$ cat src/rtl/dp_result_collector.sv
// Serializes the two dot-product adder result streams into one output stream
// (lane interleave in split mode, lane-1 sums only in add mode) and signals job completion.
module dp_result_collector #(
    parameter int DATA_WIDTH = 32,
    parameter int CNT_WIDTH  = 16
) (
    input  logic                    clk_i,
    input  logic                    rst_ni,
    input  logic                    test_mode_i,
    input  logic                    clear_i,
    input  logic                    start_i,
    input  logic                    add_enable_i,
    input  logic [CNT_WIDTH-1:0]    n_results_i,
    input  logic                    in0_valid_i,
    output logic                    in0_ready_o,
    input  logic [DATA_WIDTH-1:0]   in0_data_i,
    input  logic [DATA_WIDTH/8-1:0] in0_strb_i,
    input  logic                    in1_valid_i,
    output logic                    in1_ready_o,
    input  logic [DATA_WIDTH-1:0]   in1_data_i,
    input  logic [DATA_WIDTH/8-1:0] in1_strb_i,
    output logic                    out_valid_o,
    input  logic                    out_ready_i,
    output logic [DATA_WIDTH-1:0]   out_data_o,
    output logic [DATA_WIDTH/8-1:0] out_strb_o,
    output logic                    busy_o,
    output logic                    done_o
);

    localparam int STRB_WIDTH = DATA_WIDTH / 8;
    localparam logic [CNT_WIDTH-1:0] CNT_ONE = CNT_WIDTH'(1);

    typedef enum logic [1:0] {IDLE, TAKE0, TAKE1, DONE} state_t;

    state_t                  state_reg, state_next;
    logic [CNT_WIDTH-1:0]    cnt_reg, cnt_next;
    logic [CNT_WIDTH-1:0]    len_reg, len_next;
    logic                    add_reg, add_next;
    logic                    out_valid_reg, out_valid_next;
    logic [DATA_WIDTH-1:0]   out_data_reg, out_data_next;
    logic [STRB_WIDTH-1:0]   out_strb_reg, out_strb_next;
    logic                    busy_reg, busy_next;
    logic                    done_reg, done_next;

    logic                    can_load;
    logic                    hs0, hs1;
    logic [CNT_WIDTH-1:0]    cnt_inc;
    logic                    unused_test_mode;

    assign unused_test_mode = test_mode_i;

    // The output register can take a new beat when empty or draining this cycle.
    assign can_load    = !out_valid_reg || out_ready_i;
    assign in0_ready_o = (state_reg == TAKE0) && can_load;
    assign in1_ready_o = (state_reg == TAKE1) && can_load;
    assign hs0         = in0_valid_i && in0_ready_o;
    assign hs1         = in1_valid_i && in1_ready_o;
    assign cnt_inc     = cnt_reg + CNT_ONE;

    always_comb begin
        state_next     = state_reg;
        cnt_next       = cnt_reg;
        len_next       = len_reg;
        add_next       = add_reg;
        busy_next      = busy_reg;
        done_next      = 1'b0;
        out_data_next  = out_data_reg;
        out_strb_next  = out_strb_reg;
        out_valid_next = out_ready_i ? 1'b0 : out_valid_reg;

        case (state_reg)
            IDLE: begin
                if (start_i) begin
                    len_next  = n_results_i;
                    add_next  = add_enable_i;
                    cnt_next  = '0;
                    busy_next = 1'b1;
                    if (n_results_i == '0)
                        state_next = DONE;
                    else
                        state_next = add_enable_i ? TAKE1 : TAKE0;
                end
            end
            TAKE0: begin
                if (hs0) begin
                    cnt_next   = cnt_inc;
                    state_next = (cnt_inc == len_reg) ? DONE : TAKE1;
                end
            end
            TAKE1: begin
                if (hs1) begin
                    cnt_next = cnt_inc;
                    if (cnt_inc == len_reg)
                        state_next = DONE;
                    else
                        state_next = add_reg ? TAKE1 : TAKE0;
                end
            end
            DONE: begin
                // Finish once the last beat has left the output register.
                if (can_load) begin
                    done_next  = 1'b1;
                    busy_next  = 1'b0;
                    state_next = IDLE;
                end
            end
            default: state_next = IDLE;
        endcase

        if (hs0) begin
            out_data_next  = in0_data_i;
            out_strb_next  = in0_strb_i;
            out_valid_next = 1'b1;
        end else if (hs1) begin
            out_data_next  = in1_data_i;
            out_strb_next  = in1_strb_i;
            out_valid_next = 1'b1;
        end

        if (clear_i) begin
            state_next     = IDLE;
            cnt_next       = '0;
            out_valid_next = 1'b0;
            busy_next      = 1'b0;
            done_next      = 1'b0;
        end
    end

    always_ff @(posedge clk_i or negedge rst_ni) begin
        if (!rst_ni) begin
            state_reg     <= IDLE;
            cnt_reg       <= '0;
            len_reg       <= '0;
            add_reg       <= 1'b0;
            out_valid_reg <= 1'b0;
            out_data_reg  <= '0;
            out_strb_reg  <= '0;
            busy_reg      <= 1'b0;
            done_reg      <= 1'b0;
        end else begin
            state_reg     <= state_next;
            cnt_reg       <= cnt_next;
            len_reg       <= len_next;
            add_reg       <= add_next;
            out_valid_reg <= out_valid_next;
            out_data_reg  <= out_data_next;
            out_strb_reg  <= out_strb_next;
            busy_reg      <= busy_next;
            done_reg      <= done_next;
        end
    end

    assign out_valid_o = out_valid_reg;
    assign out_data_o  = out_data_reg;
    assign out_strb_o  = out_strb_reg;
    assign busy_o      = busy_reg;
    assign done_o      = done_reg;

endmodule

$ cat config.mk
export PLATFORM = ihp-sg13g2
export DESIGN_NAME = dp_result_collector
export DESIGN_NICKNAME = d
export VERILOG_FILES = /design/src/rtl/dp_result_collector.sv
export SDC_FILE = /design/constraint.sdc
export NUM_CORES = 1
export LEC_CHECK = 0
export BUFFER_PORTS_ARGS = -buffer_cell sg13g2_buf_2
export CORE_ASPECT_RATIO = 1.5
export CORE_MARGIN = 25
export CORE_UTILIZATION = 30
export CTS_CLUSTER_DIAMETER = 60
export DETAILED_ROUTE_END_ITERATION = 7
export PLACE_DENSITY = 0.55
export SLEW_MARGIN = 10
export SYNTH_ARGS = -nofsm -noshare
export SYNTH_HDL_FRONTEND = slang
export SYNTH_SLANG_ARGS = --single-unit
$ cat constraint.sdc
create_clock -name clk_i -period 2.4 [get_ports clk_i]
set_clock_uncertainty 0.15 [all_clocks]
set_input_delay 0.12 -clock clk_i [delete_from_list [all_inputs] [get_ports clk_i]]
set_output_delay 0.12 -clock clk_i [all_outputs]
set_load 0.05 [all_outputs]
Word-level counts from Yosys, hierarchy flattened
Index checks and enable logic that the tools add are counted.
Widths: inputs -> output; s select.
{"block": "word_totals", "regBits": 74, "latchBits": 0, "mem_bits_rw": 0, "rom_bits": 0, "in_bits": 97, "output_inout_bits": 41, "wordCells": 65, "memories": 0}
{"block": "classes", "n_addsub": 1, "multipliers": 0, "div": 0, "order_cmp": 0, "eq_ne": 8, "shift": 0, "mux": 31, "bitwise": 0, "reduce_logical": 16}
{"op": "$mux 16", "n": 4}
{"op": "$mux 32", "n": 2}
{"op": "$pmux 16 s3", "n": 1}
{"op": "$mux 2", "n": 9}
{"op": "$add 16x1->16 const B", "n": 1}
{"op": "$eq 16x16->1", "n": 1}
{"op": "$logic_not 16->1", "n": 1}
{"op": "$ne 3x3->1 const B", "n": 4}
{"op": "$mux 1", "n": 11}
{"op": "$mux 4", "n": 2}
{"op": "$pmux 2 s4", "n": 1}
{"op": "$reduce_and 4->1", "n": 2}
{"op": "$reduce_bool 4->1", "n": 2}
{"op": "$eq 2x2->1 const B", "n": 2}
{"op": "$logic_and 1x1->1", "n": 4}
{"op": "$reduce_and 3->1", "n": 1}
{"op": "$reduce_bool 3->1", "n": 1}
{"op": "$eq 2x1->1 const B", "n": 1}
{"op": "$logic_not 2->1", "n": 1}
{"op": "$pmux 1 s2", "n": 1}
{"op": "$reduce_and 2->1", "n": 1}
{"op": "$reduce_bool 2->1", "n": 1}
{"op": "$logic_not 1->1", "n": 1}
{"op": "$logic_or 1x1->1", "n": 1}

Logic depth before layout (Yosys ltp)
{"block": "depth", "word_depth": 7, "mapped_depth": 9, "depth_no_buf": 7}

Worst setup path after synthesis
No wires, ideal clock.
{"block": "synth_timing", "kind": "register to register", "from": "reg out_valid_reg, in the netlist out_valid_o", "to": "reg out_data_reg[0], in the netlist out_data_o[0]", "setup_time_ns": 0.123, "arrival_time_ns": 1.608, "required_ns": 2.127, "slack_ns": 0.518, "path_stages_with_launch": 8, "n_path_buf": 2, "period_less_slack_ns": 1.882, "path_cell_list": "dfrbpq_1 nand2b_1 nand2_1 nor2_1 a21o_1 buf_2 buf_1 mux2_1"}
{"block": "synth_via", "elab_chain_cells": 5, "elab_cells_between_ends": 8, "cone_classes": "mux: 1; reduce/logical: 7"}
{"item": "start, declared", "line_no": "39", "text": "logic out_valid_reg, out_valid_next;"}
{"item": "start signal, assigned", "line_no": "145", "text": "out_valid_reg <= out_valid_next;"}
{"item": "$logic_not 1->1", "line_no": "53", "text": "assign can_load = !out_valid_reg || out_ready_i;"}
{"item": "$logic_or 1x1->1", "line_no": "53"}
{"item": "$logic_and 1x1->1", "line_no": "55", "text": "assign in1_ready_o = (state_reg == TAKE1) && can_load;"}
{"item": "net in1_ready_o", "line_no": "19", "text": "output logic in1_ready_o,"}
{"item": "$logic_and 1x1->1", "line_no": "57", "text": "assign hs1 = in1_valid_i && in1_ready_o;"}
{"item": "$reduce_bool 2->1 (no line)"}
{"item": "end signal, assigned", "line_no": "146", "text": "out_data_reg <= out_data_next;"}
{"item": "end, declared", "line_no": "40", "text": "logic [DATA_WIDTH-1:0] out_data_reg, out_data_next;"}
The timed path passes the listed nets, and every way through them passes these cells.
A chain may end at the register's enable or synchronous reset.

Worst setup path in the final report
{"block": "layout_timing", "from": "in out_ready_i", "to": "reg out_data_reg[26], in the netlist out_data_o[26]"}
{"block": "layout_via", "elab_chain_cells": 4, "elab_cells_between_ends": 7, "cone_classes": "mux: 1; reduce/logical: 6"}
{"item": "start, declared", "line_no": "23", "text": "input logic out_ready_i,"}
{"item": "$logic_or 1x1->1 (*)", "line_no": "53"}
{"item": "$logic_and 1x1->1 (on tied branches)", "line_no": "54, 55"}
{"item": "$logic_and 1x1->1 (on tied branches)", "line_no": "56, 57"}
{"item": "$mux 32 or $reduce_bool 2->1 (tied branches)"}
Mark *: on every way between the ends. The rest lies on a longest branch, timed or not.

==> flow_summary.yaml <==
run:
  drv_cap: 0
pwr:
  power_density_nw_per_um2: 553
  peakVddDrop_mv: 8.90
  leakagePower_nw: 961
worst_setup_path:
  worstSetupPathType: "input port to flip-flop"
  cp-end-kind: "flip-flop"
  path_max_fanout: 8
  critPathRequiredTime_ps: 2420
  startpoint_type: "input port"
  r2r_start: "state_reg[1]"
  arrival_ps: 2240
  startpoint: "out_ready_i"
layout:
  area_growth_syn_to_layout_pct: 46.3
  final_layout_size_suffix_gt1_share_pct: 23.5
  antenna_cells: 0
  multi_input_area_um2: 3540
  register_area_um2: 3630
  fill_cells: 1434
  final_nets: 756
  stdcell_count: 663
  largest_reg_flops: 32
timing:
  setup_tns_ps: 0
  final-hold-violation-count: 0
  rsz0062_at_grt: "false"
  min_period_ps: 2220
  setup_viol: 0
  finalWorstSetupSlack_ps: 183
  max_freq_mhz: 451
  max-slew-margin-rel_pct: 82.9
  period_share_pct: 92.4
  drv_fanout: 1
  maxSlewViolCount: 0
  worst_pin_slew_ps: 428
global_routing:
  grt_max_degree: 17
  grt_pass1_vias: 3935
  grt.overflow.total: 0
  grt_pass1_wl_um: 28900
  track_usage_pct: 6.13
  antenna_found_initial: 0
route:
  wl_per_cell_um: 29.6
  drc: 0
  firstDrtPassIters: 4
  drtIter0Drc: 241
  viasPerCell: 5.73
  routed_wl_um: 19600
  ant_nets: 0
  num_vias: 3798
floorplan:
  taps: 0
  dieArea_um2: 44000
  top_level_ports: 138
  die_h_um: 245
  start_util_pct: 30.4
  rows: 51
  core_area_um2: 24900
  die_w_um: 180
yosys:
  ys_ff_latch: 74
  syn_area_um2: 7580
  ys_types: 29
  ys_seq_area_share_pct: 47.8
  synth_top_area_share_pct: 47.8
  synth.area.top_cells: "dfrbpq_1 48%, mux2_1 22%, o21ai_1 3.0%"
  syn_nets: 498
  syn_area_per_cell_um2: 18.9
  netlist_instances: 401
  synth_top_cell_by_area: "dfrbpq_1"
  synth_warnings: 1
status:
  violations: "max-fanout violations"
  status: "finished with violations"
placed_design:
  dp_hpwl_um: 15200
  dp_cells: 547
  dp_slack_ps: 457
  port_buffers: 136
  gp_congestion: 0.581
clocking:
  cts_tree: "built"
  clock_latency_ps: 290
  clkSinkCount: 74
  clk_pin_slew_ps: 30
  cts-resized-gates: 0
  cts_max_level: 4
  postCtsSetupBuffers: 0
  cts_root_buffer: "buf_8"
  cts_max_path_buffers: 2
  numCtsBuffers: 17
worst_hold_path:
  min_from: "in1_valid_i"
  hp-class: "input port to flip-flop"
final cells by class:
class / count / share of cell area, %
multi-input cells: 280 / 31.9
repair buffers: 270 / 27.5
inverters: 16 / 0.786
flip-flops and latches: 74 / 32.7
clock buffers: 17 / 6.76
clock inverters: 6 / 0.295
metrics by stage:
stage | area, µm² | hold WS [ps] | power [mW] | util [%]
global placement | 8780 | 158 | 4.51 | 35.3
finish | 11100 | 90.5 | 6.13 | 44.5
CTS | 11100 | 76.1 | 6.16 | 44.5
detailed placement | 8780 | 159 | 4.54 | 35.3
global route | 11100 | 107 | 6.39 | 44.5
floorplan | 7580 | 67.0 | 3.95 | -
cell usage in the layout (no fill, tap or decap), types with 16 or more instances in the layout:
master         count
buf_1             40
buf_16            16
nor2_1            25
a21oi_1           21
dfrbpq_1          74
inv_1             22
o21ai_1           25
nand2_1           20
dlygate4sd3_1     93
buf_2            137
mux2_1            92
synth_stat cells:
cell type	count
nand2b_1	4
a21oi_1	21
nor2_1	25
o21ai_1	25
nor3_1	10
dfrbpq_1	74
nand4_1	10
buf_4	2
buf_8	5
xnor2_1	9
nand3_1	13
a221oi_1	5
or3_1	1
nor4_2	1
nor4_1	6
and3_1	1
nand3b_1	9
mux2_1	92
buf_2	4
xor2_1	6
buf_1	20
nor2b_1	5
and4_1	4
a22oi_1	4
inv_1	16
or2_1	3
nand2_1	20
a21o_1	5
nor3_2	1
worst max-delay path, stage by stage:
cell           delay, ps
dlygate4sd3_1        350
buf_2                 80
nand2b_1             110
nand2_1               90
nor2b_1              250
buf_1                250
buf_1                270
mux2_1               220
dlygate4sd3_1        390
mux2_1               120
logic make-up (layout without fill, tap and decap cells):
family          Yosys count  count (layout)  synth area share [%]
compound gates           60              60                  7.87
xor+xnor                 15              15                  2.87
buf+inv                  47             309                  5.48
flops                    74              74                  47.8
mux                      92              92                  22.0
simple gates            113             113                  13.9
routing by layer:
layer	vias up	global-route usage (%)	wire [µm]
Metal5	-	0	19
Metal3	73	8.80	7870
Metal2	1715	16.4	11300
Metal4	4	0.124	448
Metal1	2006	-	-
timing repair:
item / in CTS / in global routing
endpoints found under the setup margin: 0 / 0
hold endpoints to repair: 63 / 0
hold buffers: 93 / 0
worst paths after layout:
check	end	slack, ps	depth (start not counted)
min in group asynchronous	out_data_o[17]	280	2
max reg2reg	out_data_o[26]	260	7
min reg2reg	out_data_o[11]	170	1
min	out_valid_o	90	4
max	out_data_o[26]	180	10
max in group asynchronous	out_strb_o[1]	1130	5
where the power goes:
| group | internal, mW | switching [mW] |
|---|---|---|
| Combinational | 0.988 | 1.14 |
| Sequential | 2.34 | 0.222 |
| Clock | 1.00 | 0.425 |
(Power assumes the default switching activity.)
